$ cat config.mk
export PLATFORM = ihp-sg13g2
export DESIGN_NAME = inst_prefetcher_flat
export DESIGN_NICKNAME = d
export VERILOG_FILES = /design/src/rtl/inst_prefetcher_pkg.sv /design/src/rtl/inst_prefetcher_if.sv /design/src/rtl/inst_prefetcher_fifo.sv /design/src/rtl/inst_prefetcher.sv /design/src/flat_wrapper.sv
export SDC_FILE = /design/constraint.sdc
export NUM_CORES = 1
export LEC_CHECK = 0
export BUFFER_PORTS_ARGS = -buffer_cell sg13g2_buf_4
export CORE_AREA = 18 18 144 147
export DETAILED_ROUTE_END_ITERATION = 7
export DIE_AREA = 0 0 162 165
export HOLD_SLACK_MARGIN = 0.02
export PLACE_DENSITY = 0.72
export SYNTH_ARGS = -nofsm -noshare
export SYNTH_HDL_FRONTEND = slang
export SYNTH_HIERARCHICAL = 1
export SYNTH_SLANG_ARGS = --single-unit
$ cat constraint.sdc
create_clock -name clk -period 1.6 [get_ports clk]
set_input_delay 0 -clock clk [delete_from_list [all_inputs] [get_ports clk]]
set_output_delay 0 -clock clk [all_outputs]
set_load 0.05 [all_outputs]
$ cat src/rtl/inst_prefetcher_pkg.sv
// inst_prefetcher_pkg
//   Shared constants and types for the instruction prefetcher:
//   PC/word widths, request FSM state encoding, pointer-width helper.
package inst_prefetcher_pkg;

  localparam int REG_BITS = 8;
  localparam int PC_W     = 2 * REG_BITS;  // architectural PC and word address width
  localparam int WORD_W   = 16;            // instruction word width

  typedef enum logic [1:0] {
    ST_IDLE = 2'd0,  // no request in progress
    ST_REQ  = 2'd1,  // request presented, waiting for fetch_req_ready
    ST_WAIT = 2'd2   // request accepted, waiting for the response strobe
  } req_state_t;

  // Index width for a circular structure of the given depth (min 1 bit).
  function automatic int ptr_w(input int depth);
    return (depth > 1) ? $clog2(depth) : 1;
  endfunction

endpackage

$ cat src/rtl/inst_prefetcher_if.sv
// inst_prefetcher_if
//   Memory-side fetch bus of the instruction prefetcher.
//   master (prefetcher): fetch_req_valid, fetch_addr out; fetch_req_ready,
//                        fetch_data_valid, fetch_data in.
//   slave  (memory)    : the mirror image.
//
// Handshake: a request transfers in the cycle where fetch_req_valid and
// fetch_req_ready are both high; fetch_addr is held stable while
// fetch_req_valid is high and not yet accepted (the only exception is a PC
// commit in the discard-enabled build, which may withdraw an unaccepted
// request). At most one request is outstanding; its response is a
// single-cycle fetch_data_valid strobe with fetch_data, with no back-pressure.
interface inst_prefetcher_if;
  import inst_prefetcher_pkg::*;

  logic              fetch_req_valid;
  logic [PC_W-1:0]   fetch_addr;
  logic              fetch_req_ready;
  logic              fetch_data_valid;
  logic [WORD_W-1:0] fetch_data;

  modport master (
    output fetch_req_valid, fetch_addr,
    input  fetch_req_ready, fetch_data_valid, fetch_data
  );

  modport slave (
    input  fetch_req_valid, fetch_addr,
    output fetch_req_ready, fetch_data_valid, fetch_data
  );

endinterface

$ cat src/rtl/inst_prefetcher_fifo.sv
// prefetch_fifo
//   DEPTH x W circular instruction queue.
//   clk, reset : clock, synchronous active-high reset
//   push/wr_data : append a word (caller guarantees not full)
//   pop          : drop the head (caller guarantees not empty)
//   keep_head    : drop every entry except the head; combined with pop the
//                  queue ends empty. push is ignored in a keep_head cycle.
//   head         : head word, 0 when empty
//   count        : number of valid entries
module prefetch_fifo
  import inst_prefetcher_pkg::*;
#(
  parameter int DEPTH = 2,
  parameter int W     = 16,
  localparam int CNT_W = $clog2(DEPTH + 1)
) (
  input  logic             clk,
  input  logic             reset,
  input  logic             push,
  input  logic [W-1:0]     wr_data,
  input  logic             pop,
  input  logic             keep_head,
  output logic [W-1:0]     head,
  output logic [CNT_W-1:0] count
);

  localparam int PTR_W = ptr_w(DEPTH);

  logic [W-1:0]     mem [DEPTH];
  logic [PTR_W-1:0] rd_ptr;
  logic [PTR_W-1:0] wr_ptr;

  function automatic logic [PTR_W-1:0] inc(input logic [PTR_W-1:0] p);
    return (p == PTR_W'(DEPTH - 1)) ? '0 : p + 1'b1;
  endfunction

  always_ff @(posedge clk) begin
    if (reset) begin
      rd_ptr <= '0;
      wr_ptr <= '0;
      count  <= '0;
      for (int i = 0; i < DEPTH; i++) mem[i] <= '0;
    end else if (keep_head) begin
      // Flush: rewind the write pointer to just behind the head.
      if (pop) begin
        rd_ptr <= inc(rd_ptr);
        wr_ptr <= inc(rd_ptr);
        count  <= '0;
      end else if (count != '0) begin
        wr_ptr <= inc(rd_ptr);
        count  <= CNT_W'(1);
      end
    end else begin
      if (push) begin
        mem[wr_ptr] <= wr_data;
        wr_ptr      <= inc(wr_ptr);
      end
      if (pop) rd_ptr <= inc(rd_ptr);
      case ({push, pop})
        2'b10:   count <= count + 1'b1;
        2'b01:   count <= count - 1'b1;
        default: ;
      endcase
    end
  end

  assign head = (count != '0) ? mem[rd_ptr] : '0;

endmodule

$ cat src/rtl/inst_prefetcher.sv
// inst_prefetcher
//   Instruction prefetch stage feeding the decoder. Fetches 16-bit words
//   into a QUEUE_DEPTH queue, presents the head, owns the architectural PC
//   (serial read/write NSHIFT bits at a time) and redirects fetch on commit.
//   Optional build macro: PREFETCH_DISCARD_EN allows a commit while a request
//   is in REQ or WAIT (request withdrawn / stale response discarded).
// Ports:
//   clk, reset         clock, synchronous active-high reset
//   inst_valid, inst   queue head and its valid
//   inst_done          decoder pops the head
//   imm_data_in        immediate chunk of inst[7:0] at imm_ptr
//   next_imm_data      advance imm_ptr
//   block_prefetch     suppress new requests
//   write_pc           write pc chunk comp_counter with pc_data_out
//   ext_pc_next        commit pc, redirect fetch, flush all but head
//   comp_counter       pc chunk index for reads/writes
//   prefetch_idle      no request pending or outstanding
//   pc_data_out/in     serial pc write data / read data
//   fbus               memory fetch bus (master side)
//   fetch_state        request FSM state, for observation
module inst_prefetcher
  import inst_prefetcher_pkg::*;
#(
  parameter int              NSHIFT      = 2,
  parameter int              QUEUE_DEPTH = 2,
  parameter logic [PC_W-1:0] RESET_PC    = '0
) (
  input  logic               clk,
  input  logic               reset,
  output logic               inst_valid,
  output logic [WORD_W-1:0]  inst,
  input  logic               inst_done,
  output logic [NSHIFT-1:0]  imm_data_in,
  input  logic               next_imm_data,
  input  logic               block_prefetch,
  input  logic               write_pc,
  input  logic               ext_pc_next,
  input  logic [2:0]         comp_counter,
  output logic               prefetch_idle,
  input  logic [NSHIFT-1:0]  pc_data_out,
  output logic [NSHIFT-1:0]  pc_data_in,
  inst_prefetcher_if.master  fbus,
  output req_state_t         fetch_state
);

  localparam int CNT_W      = $clog2(QUEUE_DEPTH + 1);
  localparam int IMM_CHUNKS = 8 / NSHIFT;
  localparam int IMM_W      = ptr_w(IMM_CHUNKS);

  req_state_t       state, state_next;
  logic [PC_W-1:0]  pc, pc_next;
  logic [PC_W-1:0]  fetch_ptr;
  logic             outstanding;
  logic             stale_head;
  logic [IMM_W-1:0] imm_ptr;
  logic [CNT_W-1:0] count;
  logic             pop, push, rsp, accept, room;

  assign inst_valid = (count != '0);
  assign pop        = inst_done && inst_valid;
  assign rsp        = (state == ST_WAIT) && fbus.fetch_data_valid;
  assign accept     = (state == ST_REQ) && fbus.fetch_req_ready;
  assign room       = (int'(count) + int'(outstanding)) < QUEUE_DEPTH;

`ifdef PREFETCH_DISCARD_EN
  logic discard;
  // A response arriving in the commit cycle belongs to the old stream.
  assign push = rsp && !discard && !ext_pc_next;

  always_ff @(posedge clk) begin
    if (reset) begin
      discard <= 1'b0;
    end else if (ext_pc_next &&
                 ((state == ST_WAIT && !fbus.fetch_data_valid) || accept)) begin
      discard <= 1'b1;
    end else if (rsp) begin
      discard <= 1'b0;
    end
  end
`else
  assign push = rsp;

  commit_only_when_idle: assert property (
    @(posedge clk) disable iff (reset) ext_pc_next |-> prefetch_idle);
`endif

  prefetch_fifo #(.DEPTH(QUEUE_DEPTH), .W(WORD_W)) u_fifo (
    .clk       (clk),
    .reset     (reset),
    .push      (push),
    .wr_data   (fbus.fetch_data),
    .pop       (pop),
    .keep_head (ext_pc_next),
    .head      (inst),
    .count     (count)
  );

  // Request FSM
  always_ff @(posedge clk) begin
    if (reset) state <= ST_IDLE;
    else       state <= state_next;
  end

  always_comb begin
    state_next = state;
    unique case (state)
      // No new request in a commit cycle: fetch_ptr is not yet redirected.
      ST_IDLE: if (!block_prefetch && !ext_pc_next && room) state_next = ST_REQ;
      ST_REQ: begin
        if (fbus.fetch_req_ready) state_next = ST_WAIT;
`ifdef PREFETCH_DISCARD_EN
        else if (ext_pc_next)     state_next = ST_IDLE;
`endif
      end
      ST_WAIT: if (fbus.fetch_data_valid) state_next = ST_IDLE;
      default: state_next = ST_IDLE;
    endcase
  end

  assign fbus.fetch_req_valid = (state == ST_REQ);
  assign fbus.fetch_addr      = fetch_ptr;
  assign prefetch_idle        = (state == ST_IDLE) && !outstanding;
  assign fetch_state          = state;

  always_ff @(posedge clk) begin
    if (reset) begin
      fetch_ptr   <= RESET_PC;
      outstanding <= 1'b0;
    end else begin
      if (ext_pc_next) fetch_ptr <= pc;
      else if (accept) fetch_ptr <= fetch_ptr + 1'b1;
      if (accept)   outstanding <= 1'b1;
      else if (rsp) outstanding <= 1'b0;
    end
  end

  // PC: a pop advances it unless the head was already jumped past
  // (stale_head) or a commit in the same cycle supplies the new value.
  always_comb begin
    pc_next = pc;
    if (pop && !stale_head && !ext_pc_next) pc_next = pc + 1'b1;
    if (write_pc) pc_next[comp_counter*NSHIFT +: NSHIFT] = pc_data_out;
  end

  always_ff @(posedge clk) begin
    if (reset) begin
      pc         <= RESET_PC;
      stale_head <= 1'b0;
      imm_ptr    <= '0;
    end else begin
      pc <= pc_next;
      if (ext_pc_next) stale_head <= inst_valid && !pop;
      else if (pop)    stale_head <= 1'b0;
      if (pop)
        imm_ptr <= '0;
      else if (next_imm_data)
        imm_ptr <= (imm_ptr == IMM_W'(IMM_CHUNKS - 1)) ? '0 : imm_ptr + 1'b1;
    end
  end

  assign imm_data_in = inst[imm_ptr*NSHIFT +: NSHIFT];
  assign pc_data_in  = pc[comp_counter*NSHIFT +: NSHIFT];

endmodule
$ cat src/flat_wrapper.sv
// flat-port wrapper written by rule: the top's interface ports become plain ports
module inst_prefetcher_flat import inst_prefetcher_pkg::*;
#(
  parameter int              NSHIFT      = 2,
  parameter int              QUEUE_DEPTH = 2,
  parameter logic [PC_W-1:0] RESET_PC    = '0
)
  (clk, reset, inst_valid, inst, inst_done, imm_data_in, next_imm_data, block_prefetch, write_pc, ext_pc_next, comp_counter, prefetch_idle, pc_data_out, pc_data_in, fetch_state, fbus_fetch_req_valid, fbus_fetch_addr, fbus_fetch_req_ready, fbus_fetch_data_valid, fbus_fetch_data);
  inst_prefetcher_if fbus_i ();
  input  logic clk;
  input  logic reset;
  output logic inst_valid;
  output logic [WORD_W-1:0] inst;
  input  logic inst_done;
  output logic [NSHIFT-1:0] imm_data_in;
  input  logic next_imm_data;
  input  logic block_prefetch;
  input  logic write_pc;
  input  logic ext_pc_next;
  input  logic [2:0] comp_counter;
  output logic prefetch_idle;
  input  logic [NSHIFT-1:0] pc_data_out;
  output logic [NSHIFT-1:0] pc_data_in;
  output req_state_t fetch_state;
  output wire logic [$bits(fbus_i.fetch_req_valid)-1:0] fbus_fetch_req_valid;
  output wire logic [$bits(fbus_i.fetch_addr)-1:0] fbus_fetch_addr;
  input wire logic [$bits(fbus_i.fetch_req_ready)-1:0] fbus_fetch_req_ready;
  input wire logic [$bits(fbus_i.fetch_data_valid)-1:0] fbus_fetch_data_valid;
  input wire logic [$bits(fbus_i.fetch_data)-1:0] fbus_fetch_data;
  assign fbus_fetch_req_valid = fbus_i.fetch_req_valid;
  assign fbus_fetch_addr = fbus_i.fetch_addr;
  assign fbus_i.fetch_req_ready = fbus_fetch_req_ready;
  assign fbus_i.fetch_data_valid = fbus_fetch_data_valid;
  assign fbus_i.fetch_data = fbus_fetch_data;
  inst_prefetcher #(.NSHIFT(NSHIFT), .QUEUE_DEPTH(QUEUE_DEPTH), .RESET_PC(RESET_PC)) u_core (.clk(clk), .reset(reset), .inst_valid(inst_valid), .inst(inst), .inst_done(inst_done), .imm_data_in(imm_data_in), .next_imm_data(next_imm_data), .block_prefetch(block_prefetch), .write_pc(write_pc), .ext_pc_next(ext_pc_next), .comp_counter(comp_counter), .prefetch_idle(prefetch_idle), .pc_data_out(pc_data_out), .pc_data_in(pc_data_in), .fbus(fbus_i), .fetch_state(fetch_state));
endmodule
==> results of run 1 <==
placed cells by master, fill, tap and decap left out, types with 10 or more instances in the layout:
cell type / count
sg13g2_o21ai_1: 43
sg13g2_buf_1: 39
sg13g2_nand3_1: 10
sg13g2_nor2b_1: 23
sg13g2_buf_4: 72
sg13g2_a21oi_1: 46
sg13g2_buf_8: 16
sg13g2_tiehi: 75
sg13g2_dlygate4sd3_1: 31
sg13g2_nand2b_1: 35
sg13g2_mux2_1: 20
sg13g2_nor3_1: 18
sg13g2_nand2_1: 58
sg13g2_dfrbpq_1: 75
sg13g2_xor2_1: 13
sg13g2_xnor2_1: 21
sg13g2_inv_1: 20
sg13g2_nor2_1: 16
final cells by class:
cell class	count	area, sq um
fillers	771	5441
tie cells	75	544.3
inverters	15	81.65
clock inverters	5	27.22
clock buffers	17	391.9
repair buffers	142	1829
multi-input cells	351	3698
flip-flops and latches	75	3674
Yosys cell counts:
cell type | number | area share
sg13g2_nor2_2 | 1 | 0.0014
sg13g2_tiehi | 2 | 0.0019
sg13g2_xnor2_1 | 21 | 0.039
sg13g2_and2_1 | 7 | 0.0082
sg13g2_a22oi_1 | 4 | 0.0056
sg13g2_xor2_1 | 13 | 0.024
sg13g2_buf_8 | 4 | 0.012
sg13g2_nand2b_1 | 35 | 0.041
sg13g2_buf_4 | 3 | 0.0056
sg13g2_inv_1 | 15 | 0.011
sg13g2_nor4_1 | 6 | 0.0084
sg13g2_a21o_1 | 2 | 0.0033
sg13g2_nand3b_1 | 3 | 0.0049
sg13g2_and4_1 | 3 | 0.0056
sg13g2_nor2b_1 | 24 | 0.028
sg13g2_nor3_1 | 18 | 0.021
sg13g2_o21ai_1 | 43 | 0.050
sg13g2_buf_2 | 2 | 0.0023
sg13g2_nand2_1 | 58 | 0.054
sg13g2_dfrbpq_1 | 75 | 0.47
sg13g2_or3_1 | 2 | 0.0033
sg13g2_nor4_2 | 1 | 0.0028
sg13g2_nand3_1 | 10 | 0.012
sg13g2_or2_1 | 4 | 0.0047
sg13g2_mux4_1 | 6 | 0.030
sg13g2_mux2_1 | 20 | 0.047
sg13g2_a21oi_1 | 46 | 0.054
sg13g2_nor2_1 | 16 | 0.015
sg13g2_nand4_1 | 6 | 0.0084
sg13g2_buf_1 | 19 | 0.018
sg13g2_and3_1 | 2 | 0.0033
worst max-delay path, delay by kind of cell, from the launching register on:
family	cells	cell delay, ns
simple gates	2	0.48
compound gates	3	0.41
flops	1	0.25
buf+inv	1	0.17
logic make-up (layout without fill, tap and decap cells):
group / count (synthesis) / after routing / synth area share
buffers and inverters: 43 / 179 / 0.04848
other: 2 / 75 / 0.001874
xor gates and xnor gates: 34 / 34 / 0.06370
AOI/OAI and AO/OA: 95 / 95 / 0.1131
muxes: 26 / 26 / 0.07635
DFF: 75 / 75 / 0.4742
and+or+nand+nor: 196 / 196 / 0.2223
routing by layer:
layer   global-route usage  wire length (um)  share of wire
Metal4                   0               297          0.020
Metal2              0.1999              8139           0.55
Metal3              0.1216              6409           0.43
Metal5                   0                 5        0.00034
through the flow:
stage	hold WS [ns]	power (W)
2_1_floorplan	0.05854	0.002887
3_3_place_gp	0.1638	0.003013
3_5_place_dp	0.1671	0.003021
4_1_cts	0.05650	0.004335
5_1_grt	0.07540	0.004457
6_report	0.08718	0.004307
registers in the layout, indices dropped and copies added (netlist names), named ones only:
register                cells
u_core/u_fifo/wr_ptr        1
u_core/pc                  16
u_core/imm_ptr              2
u_core/fetch_state          2
u_core/outstanding          1
u_core/u_fifo/rd_ptr        1
u_core/u_fifo/count         2
u_core/u_fifo/mem          32
u_core/fbus.fetch_addr     16
u_core/stale_head           1
final timing paths:
kind,endpoint,from,slack [ns]
setup / recovery,u_core/pc[5],u_core/u_fifo/count[1],0.16
hold / removal,u_core/stale_head,inst_done,0.09
setup reg to reg,u_core/pc[5],u_core/u_fifo/count[1],0.16
hold reg to reg,u_core/u_fifo/mem[1][5],u_core/u_fifo/mem[1][5],0.30
power by group through the flow:
| stage | registers [W] | logic, W | clock network (W) |
|---|---|---|---|
| 2_1_floorplan | 0.00268 | 0.000203 | 0 |
| 6_report | 0.00264 | 0.000406 | 0.00126 |
| 5_1_grt | 0.00264 | 0.000440 | 0.00137 |
| 4_1_cts | 0.00264 | 0.000403 | 0.00129 |
| 3_3_place_gp | 0.00266 | 0.000349 | 0 |
| 3_5_place_dp | 0.00267 | 0.000355 | 0 |
repair_timing:
action | 4_1_cts | 5_1_grt
setup endpoints to repair | 0 | 2
hold endpoints to repair | 61 | 0
resized for setup | 0 | 4
setup buffers | 0 | 1
hold buffers | 31 | 0
==> impl_summary.txt, run 1 <==
----------------------------------------------------
[Outcome]
  Status ... complete, but fails checks
  Violations in the final reports ... fanout limit

[Route]
  Average via count per standard cell ... 5.468
  DRC errors left ... 0
  Detailed router's first-iteration violation count ... 172
  First-pass iteration count of the detailed router ... 5
  Overall routed net length ... 14.85 mm
  Count of antenna-violating nets left after detailed routing ... 0
  WL/cell ... 21.84 um
  Vias after detailed routing ... 3,718

[Power and ir drop]
  Power per Cell Area ... 420.3 nW/um^2
  Worst-case vdd ir drop ... 7.156 mV
  NetSw ... 0.0007402 W
  Switching share of total power ... 0.1719
  Clock network power share ... 0.293
  Cell Int Power ... 0.003566 W
  Sequential fraction of design power ... 0.613
  Leak Pwr ... 408.6 nW
  Share of total power in combinational logic ... 0.094

[Floorplanning]
  Well-Tap Cells ... 0
  Number of top-level design ports ... 71
  Effective utilization at floorplan ... 0.4939
  Number of rows in the core area ... 33
  Core Footprint ... 15,690 sq um
  Width of the die ... 162 um
  Die height ... 165 um
  Die Outline Area ... 26,730 sq um

[Timing]
  Count of pins over their slew limit ... 0
  PnR worst setup slack ... 0.1603 ns
  Layout Skew ... 0.005882 ns
  Total count of hold-check failures in the final report ... 0
  Actual transition at the worst max-transition pin ... 0.3887 ns
  F_max ... 694.6 MHz
  Post-route fraction of the period consumed by the critical path ... 0.8998
  Max-slew headroom ... 0.8450
  Unrepaired setup endpoints after global routing ... no
  Count of endpoints failing setup in the final report ... 0
  Pins over their fanout limit ... 1
  Tmin final ... 1.440 ns
  Final TNS setup ... 0 ns

[Clock tree]
  # H-tree levels ... 4
  TritonCTS clock tree ... done
  Sink Count ... 75
  Clock latency at the later pin of the worst-skew pair ... 0.33 ns
  Deepest clock path buffer count ... 2
  Clock slew at the register clock pins of the worst setup and hold paths ... 0.03 ns
  Cell at the root of the clock tree ... sg13g2_buf_4
  Inserted Clock Buffers ... 17

[Worst setup path]
  Crit path arrival time ... 1.65 ns
  Endpoint kind of the worst setup timing path ... register
  Reg2reg path depth ... 6
  Maximum fanout along the worst path ... 8
  Worst EP required ... 1.81 ns
  Crit-path max cell delay ... 0.40 ns
  Critical path's slowest cell ... sg13g2_nor4_2
  Kind of start point of the critical path ... register
  List of cells traversed by the critical path ... o21ai_1, nor4_2, buf_1, a21o_1, a22oi_1, nor2_1
  Class of the most critical setup path ... reg2reg

[Global routing]
  Total grt overflow ... 0
  GRT Overall Usage ... 0.07794
  Pin count of the biggest net entering global routing ... 17
  Number of antenna violations at the first check in global routing ... 0
  Number of global-route vias before repair ... 3,831
  First-pass GRT wire length ... 23.86 mm

[Place]
  Pre-CTS setup slack ... 0.1478 ns
  DPL Wire Length ... 11.51 mm
  Number of port buffers ... 70
  Count of placed standard cells including taps ... 626
  Routability Congestion ... 0.5248
  Cell area after placement ... 9297 sq um

[Yosys]
  Number of distinct library cell variants in the gate-level netlist after synthesis ... 31
  Per-instance average area after synthesis ... 16.45 sq um
  Synthesized flop and latch total ... 75
  Cell area after synthesis ... 7747 sq um
  Synthesis warning total ... 5
  Gate Count Post-Synth ... 471
  Share of synthesized area occupied by flip-flops and latches ... 0.4742

[Final layout]
  Net total in the final layout ... 707
  Final std cell area, no fill ... 10,250 sq um
  Number of antenna repair diodes ... 0
  Final Core Density ... 0.6531
  Fraction of layout instances using a drive strength above 1 ... 0.1382
  Area growth from synthesis to layout ... 32.25%
  Final standard cell count with taps included and fillers excluded ... 680

[Job]
  Count of maximum capacitance violations ... 0

[Min path]
  Number of cells on the worst hold path ... 3
  Hold WC Path Type ... in2reg

----------------------------------------------------
No activity file was read; power rests on OpenSTA's default activity.
==> inputs of run 2 (changes only) <==
--- a/config.mk
+++ b/config.mk
@@ -9,7 +9,7 @@
 export CORE_AREA = 18 18 144 147
 export DETAILED_ROUTE_END_ITERATION = 7
 export DIE_AREA = 0 0 162 165
-export HOLD_SLACK_MARGIN = 0.02
+export HOLD_SLACK_MARGIN = 0.15
 export PLACE_DENSITY = 0.72
 export SYNTH_ARGS = -nofsm -noshare
 export SYNTH_HDL_FRONTEND = slang
==> run 2 against run 1 <==
- the run still ends with fanout limit unresolved
- critical path depth up 2
- hold slack improved by 0.12 ns
- non-clock buffer count rose by 17
- sequential cell count is the same
- clock skew hardly changed
- count of clock-buffer cells in the layout is the same
- routed wire length grew 1.7%
- first-iteration DRC count rose by 7.0%
- power grew 0.26%
- largest cell class unchanged
- largest power group unchanged
- highest routed layer is now Metal4
==> impl_summary.txt, run 2 (same netlist as run 1, synthesis figures left out) <==
----------------------------------------------------
[Outcome]
  Status ... complete, but fails checks
  Violations in the final reports ... fanout limit

[Clock tree]
  TritonCTS clock tree ... done
  Sink Count ... 75
  Clock slew at the register clock pins of the worst setup and hold paths ... 0.03 ns
  Cell at the root of the clock tree ... sg13g2_buf_4
  Inserted Clock Buffers ... 17
  Clock latency at the later pin of the worst-skew pair ... 0.33 ns
  Deepest clock path buffer count ... 2
  # H-tree levels ... 4

[Worst setup path]
  Maximum fanout along the worst path ... 5
  Kind of start point of the critical path ... input pin
  Class of the most critical setup path ... in2reg
  Crit path arrival time ... 1.77 ns
  Endpoint kind of the worst setup timing path ... register
  Worst-case register-to-register setup slack ... 0.12 ns
  Worst EP required ... 1.81 ns

[Floorplanning]
  Number of top-level design ports ... 71
  Number of rows in the core area ... 33
  Width of the die ... 162 um
  Die height ... 165 um
  Well-Tap Cells ... 0
  Die Outline Area ... 26,730 sq um
  Core Footprint ... 15,690 sq um
  Effective utilization at floorplan ... 0.4939

[Timing]
  Pins over their fanout limit ... 1
  Final TNS setup ... 0 ns
  Unrepaired setup endpoints after global routing ... no
  F_max ... 643.0 MHz
  Count of pins over their slew limit ... 0
  Post-route fraction of the period consumed by the critical path ... 0.9720
  Max-slew headroom ... 0.8177
  Count of endpoints failing setup in the final report ... 0
  Actual transition at the worst max-transition pin ... 0.4572 ns
  Layout Skew ... 0.005643 ns
  Tmin final ... 1.555 ns
  Total count of hold-check failures in the final report ... 0

[Final layout]
  Net total in the final layout ... 724
  Fraction of layout instances using a drive strength above 1 ... 0.1392
  Register containing the most flip-flops in the final layout ... u_core/u_fifo/mem
  Number of flip-flops under the largest register name ... 32
  Final Core Density ... 0.6678
  Area growth from synthesis to layout ... 35.22%
  Number of antenna repair diodes ... 0
  Commonest cells after routing, fill and taps aside ... sg13g2_dfrbpq_1, sg13g2_tiehi, sg13g2_buf_4

[Global routing]
  Number of global-route vias before repair ... 3,894
  Number of antenna violations at the first check in global routing ... 0
  GRT Overall Usage ... 0.07903
  Total grt overflow ... 0
  Pin count of the biggest net entering global routing ... 17
  First-pass GRT wire length ... 24.24 mm

[Job]
  Count of maximum capacitance violations ... 0

[Place]
  Number of port buffers ... 70
  Routability Congestion ... 0.5248
  DPL Wire Length ... 11.51 mm

[Min path]
  Hold WC Path Type ... in2reg

[Route]
  Count of antenna-violating nets left after detailed routing ... 0
  WL/cell ... 21.68 um
  Detailed router's first-iteration violation count ... 184
  Average via count per standard cell ... 5.420
  First-pass iteration count of the detailed router ... 4
  Overall routed net length ... 15.11 mm
  DRC errors left ... 0
  Vias after detailed routing ... 3,778

[Power and ir drop]
  Power per Cell Area ... 412.2 nW/um^2
  Leak Pwr ... 400.4 nW
  Worst-case vdd ir drop ... 7.096 mV

----------------------------------------------------
run 2: changes by cell type in the layout (fill, tap and decap cells not counted), sizes merged:
cell         delta
buf             +7
dlygate4sd3    +10
run 2: layout make-up:
| cell class | instances | area, sq um |
|---|---|---|
| Multi-Input combinational cell | 351 | 3687 |
| Sequential cell | 75 | 3674 |
| Clock inverter | 5 | 27.22 |
| Timing Repair Buffer | 159 | 2070 |
| Fill cell | 751 | 5211 |
| Inverter | 15 | 81.65 |
| Clock buffer | 17 | 391.9 |
| Tie cell | 75 | 544.3 |
run 2: per-layer routing:
metal / up-vias / routed length [um] / part of all wire / global-route usage
Metal1: 2038 / - / - / -
Metal2: 1663 / 8254 / 0.55 / 0.2039
Metal4: 0 / 418 / 0.028 / 0
Metal5: - / 0 / 0 / 0
Metal3: 77 / 6438 / 0.43 / 0.1224
run 2: what timing repair did:
item | 4_1_cts | 5_1_grt
hold endpoints to repair | 73 | 0
resized for setup | 0 | 5
hold buffers | 41 | 0
setup buffers | 0 | 8
setup endpoints to repair | 0 | 9
run 2: per-stage QoR:
stage	worst slack [ns]	total power [W]	hold WS [ns]	instance area [sq um]	instances
finish	0.04478	0.004318	0.2112	10480	697
detailed placement	0.1478	0.003021	0.1671	9297	626
CTS	0.01856	0.004342	0.1969	10390	689
global route	0.001917	0.004466	0.1986	10480	697
floorplan	0.2635	0.002887	0.05854	8277	544
global placement	0.2269	0.003013	0.1638	9297	626
run 2: final timing paths:
kind	start	to	cells past startpoint
worst min register to register	u_core/u_fifo/mem[1][5]	u_core/u_fifo/mem[1][5]	2
worst min-delay path	fbus_fetch_data[5]	u_core/u_fifo/mem[1][5]	4
worst max-delay path	write_pc	u_core/pc[0]	8
worst max register to register	u_core/fetch_state[1]	u_core/u_fifo/mem[1][14]	7
run 2: critical path: stages:
cell and delay (ns):
sg13g2_dlygate4sd3_1 0.35, sg13g2_buf_4 0.10, sg13g2_nor2b_1 0.25, sg13g2_nand2_1 0.18
sg13g2_nor2_1 0.08, sg13g2_dlygate4sd3_1 0.38, sg13g2_nor3_1 0.04, sg13g2_dlygate4sd3_1 0.39
run 2: where the power goes:
part	switching, W	internal (W)	total (W)
logic	0.000203	0.000211	0.000414
registers	0.0000402	0.00260	0.00264
clock network	0.000501	0.000762	0.00126
==> inputs of run 3 (changes only) <==
--- a/config.mk
+++ b/config.mk
@@ -6,11 +6,13 @@
 export NUM_CORES = 1
 export LEC_CHECK = 0
 export BUFFER_PORTS_ARGS = -buffer_cell sg13g2_buf_4
-export CORE_AREA = 18 18 144 147
+export CELL_PAD_IN_SITES_DETAIL_PLACEMENT = 1
+export CELL_PAD_IN_SITES_GLOBAL_PLACEMENT = 1
+export CORE_AREA = 18 18 136 168
 export DETAILED_ROUTE_END_ITERATION = 7
-export DIE_AREA = 0 0 162 165
+export DIE_AREA = 0 0 154 186
 export HOLD_SLACK_MARGIN = 0.15
-export PLACE_DENSITY = 0.72
+export PLACE_DENSITY = 0.81
 export SYNTH_ARGS = -nofsm -noshare
 export SYNTH_HDL_FRONTEND = slang
 export SYNTH_HIERARCHICAL = 1
==> run 3 against run 2 <==
- the flow still finishes with violations (fanout limit)
- sequential cell count is the same
- setup slack gained 0.054 ns
- routed wire length grew 16%
- utilization shrank 4.6 points
- critical path type unchanged
- die area grew 7.2%
- fmax grew 3.6%
- clock skew grew 0.0012 ns
- highest routed layer unchanged
- cell area grew 2.9%
==> impl_summary.txt, run 3 (same netlist as run 1, synthesis figures left out) <==
----------------------------------------------------
[Outcome]
  Status ... complete, but fails checks
  Violations in the final reports ... fanout limit

[Route]
  DRC errors left ... 0
  Overall routed net length ... 17.49 mm
  First-pass iteration count of the detailed router ... 4
  Average via count per standard cell ... 5.590
  Count of antenna-violating nets left after detailed routing ... 0
  WL/cell ... 25.28 um
  Vias after detailed routing ... 3,868
  Detailed router's first-iteration violation count ... 205

[Global routing]
  Fraction of Metal3 tracks used by global routing ... 0.1091
  Layer carrying the most global-route usage ... Metal2
  Number of antenna violations at the first check in global routing ... 0
  First-pass GRT wire length ... 27.39 mm
  Pin count of the biggest net entering global routing ... 17
  GRT Overall Usage ... 0.08594
  Global Route Metal4 Usage ... 0.001467
  Number of global-route vias before repair ... 4,048
  Total grt overflow ... 0
  GR Metal2 Demand/Resource ... 0.2527

[Worst setup path]
  Worst-case register-to-register setup slack ... 0.13 ns
  Crit path arrival time ... 1.68 ns
  Endpoint kind of the worst setup timing path ... register
  Worst EP required ... 1.78 ns
  Reg2reg path depth ... 7
  RR Endpoint ... u_core/u_fifo/mem[1][1]
  Maximum fanout along the worst path ... 5
  Launching point of the worst reg2reg path ... u_core/fetch_state[1]
  Class of the most critical setup path ... in2reg
  Kind of start point of the critical path ... input pin

[Place]
  Number of port buffers ... 70
  DPL Wire Length ... 12.67 mm
  Count of placed standard cells including taps ... 624
  Routability Congestion ... 0.5183
  Pre-CTS setup slack ... 0.2193 ns

[Clock tree]
  Cell at the root of the clock tree ... sg13g2_buf_8
  Clock latency at the later pin of the worst-skew pair ... 0.30 ns
  Inserted Clock Buffers ... 17
  # H-tree levels ... 4
  Deepest clock path buffer count ... 2
  TritonCTS clock tree ... done
  Sink Count ... 75
  Clock slew at the register clock pins of the worst setup and hold paths ... 0.03 ns

[Power and ir drop]
  Power per Cell Area ... 483.3 nW/um^2
  Worst-case vdd ir drop ... 7.761 mV
  Leak Pwr ... 417.3 nW

[Final layout]
  Register containing the most flip-flops in the final layout ... u_core/u_fifo/mem
  Final standard cell count with taps included and fillers excluded ... 692
  Number of antenna repair diodes ... 0
  Number of filler instances in the final layout ... 1,104
  Number of flip-flops under the largest register name ... 32
  Net total in the final layout ... 719
  Area growth from synthesis to layout ... 39.13%
  Final Core Density ... 0.6218
  Fraction of layout instances using a drive strength above 1 ... 0.1387
  Commonest cells after routing, fill and taps aside ... sg13g2_dfrbpq_1, sg13g2_tiehi, sg13g2_buf_4

[Min path]
  Hold WC Path Type ... in2reg
  Min-Delay Endpoint ... u_core/u_fifo/mem[1][11]
  Start point of the worst hold path ... fbus_fetch_data[11]
  Number of cells on the worst hold path ... 4

[Floorplanning]
  Core Footprint ... 17,340 sq um
  Number of rows in the core area ... 39
  Number of top-level design ports ... 71
  Die height ... 186 um
  Die Outline Area ... 28,640 sq um
  Width of the die ... 154 um
  Effective utilization at floorplan ... 0.4469
  Well-Tap Cells ... 0

[Timing]
  Actual transition at the worst max-transition pin ... 0.4101 ns
  F_max ... 665.9 MHz
  Tmin final ... 1.502 ns
  Final hold slack ... 0.2509 ns
  Pins over their fanout limit ... 1
  Max-slew headroom ... 0.8365
  Unrepaired setup endpoints after global routing ... no
  Total count of hold-check failures in the final report ... 0
  Final TNS setup ... 0 ns
  Layout Skew ... 0.006853 ns
  Count of pins over their slew limit ... 0
  PnR worst setup slack ... 0.09833 ns
  Count of endpoints failing setup in the final report ... 0
  Post-route fraction of the period consumed by the critical path ... 0.9385

[Job]
  Count of maximum capacitance violations ... 0

----------------------------------------------------
run 3: area by class of cell:
cell class	instances	area (sq um)	area share
inverters	15	81.65	0.007574
tie cells	75	544.3	0.05050
flip-flops and latches	75	3674	0.3409
multi-input cells	351	3694	0.3427
clock buffers	17	749.3	0.06952
repair buffers	154	2009	0.1863
clock inverters	5	27.22	0.002525
run 3: worst max-delay path by stage:
| stage | startpoint | end | slack, ns | cells after the start |
|---|---|---|---|---|
| 6_report | comp_counter[1] | u_core/pc[1] | 0.1 | 9 |
| 5_1_grt | u_core/u_fifo/count[1] | u_core/pc[1] | 0.005 | 7 |
| 4_1_cts | write_pc | u_core/pc[1] | 0.01 | 8 |
| 3_5_place_dp | u_core/fetch_state[0] | u_core/fbus.fetch_addr[11] | 0.22 | 5 |
| 3_3_place_gp | u_core/fetch_state[0] | u_core/fbus.fetch_addr[12] | 0.31 | 5 |
| 2_1_floorplan | u_core/fetch_state[0] | u_core/fbus.fetch_addr[12] | 0.26 | 7 |
run 3: power by group:
| group | switching [W] | total (W) | internal (W) |
|---|---|---|---|
| Combinational | 0.000213 | 0.000422 | 0.000210 |
| Sequential | 0.0000404 | 0.00264 | 0.00260 |
| Clock | 0.000639 | 0.00214 | 0.00150 |
| Total | 0.000892 | 0.00521 | 0.00432 |
run 3: critical path, stage by stage:
cell and delay (ns):
sg13g2_dlygate4sd3_1 0.36, sg13g2_buf_4 0.10, sg13g2_buf_1 0.11, sg13g2_nor2_1 0.13
sg13g2_nand2_2 0.12, sg13g2_nor2_1 0.07, sg13g2_dlygate4sd3_1 0.37, sg13g2_nor3_1 0.04
sg13g2_dlygate4sd3_1 0.39
run 3: timing repair:
item                                    4_1_cts  5_1_grt
hold endpoints to repair                     65        0
hold buffers                                 41        0
setup buffers                                 0        5
gates resized for setup                       0        6
endpoints found under the setup margin        0        5
run 3: per-stage QoR:
stage,area (sq um),total power [W]
floorplan,8277,0.002887
global placement,9275,0.003016
detailed placement,9275,0.003026
CTS,10720,0.005235
global route,10780,0.005353
finish,10780,0.005209
run 3: layer usage:
layer	wire (um)	share of wire	vias up
Metal5	0	0	-
Metal4	379	0.022	0
Metal3	6557	0.37	57
Metal2	10560	0.60	1781
Metal1	-	-	2030
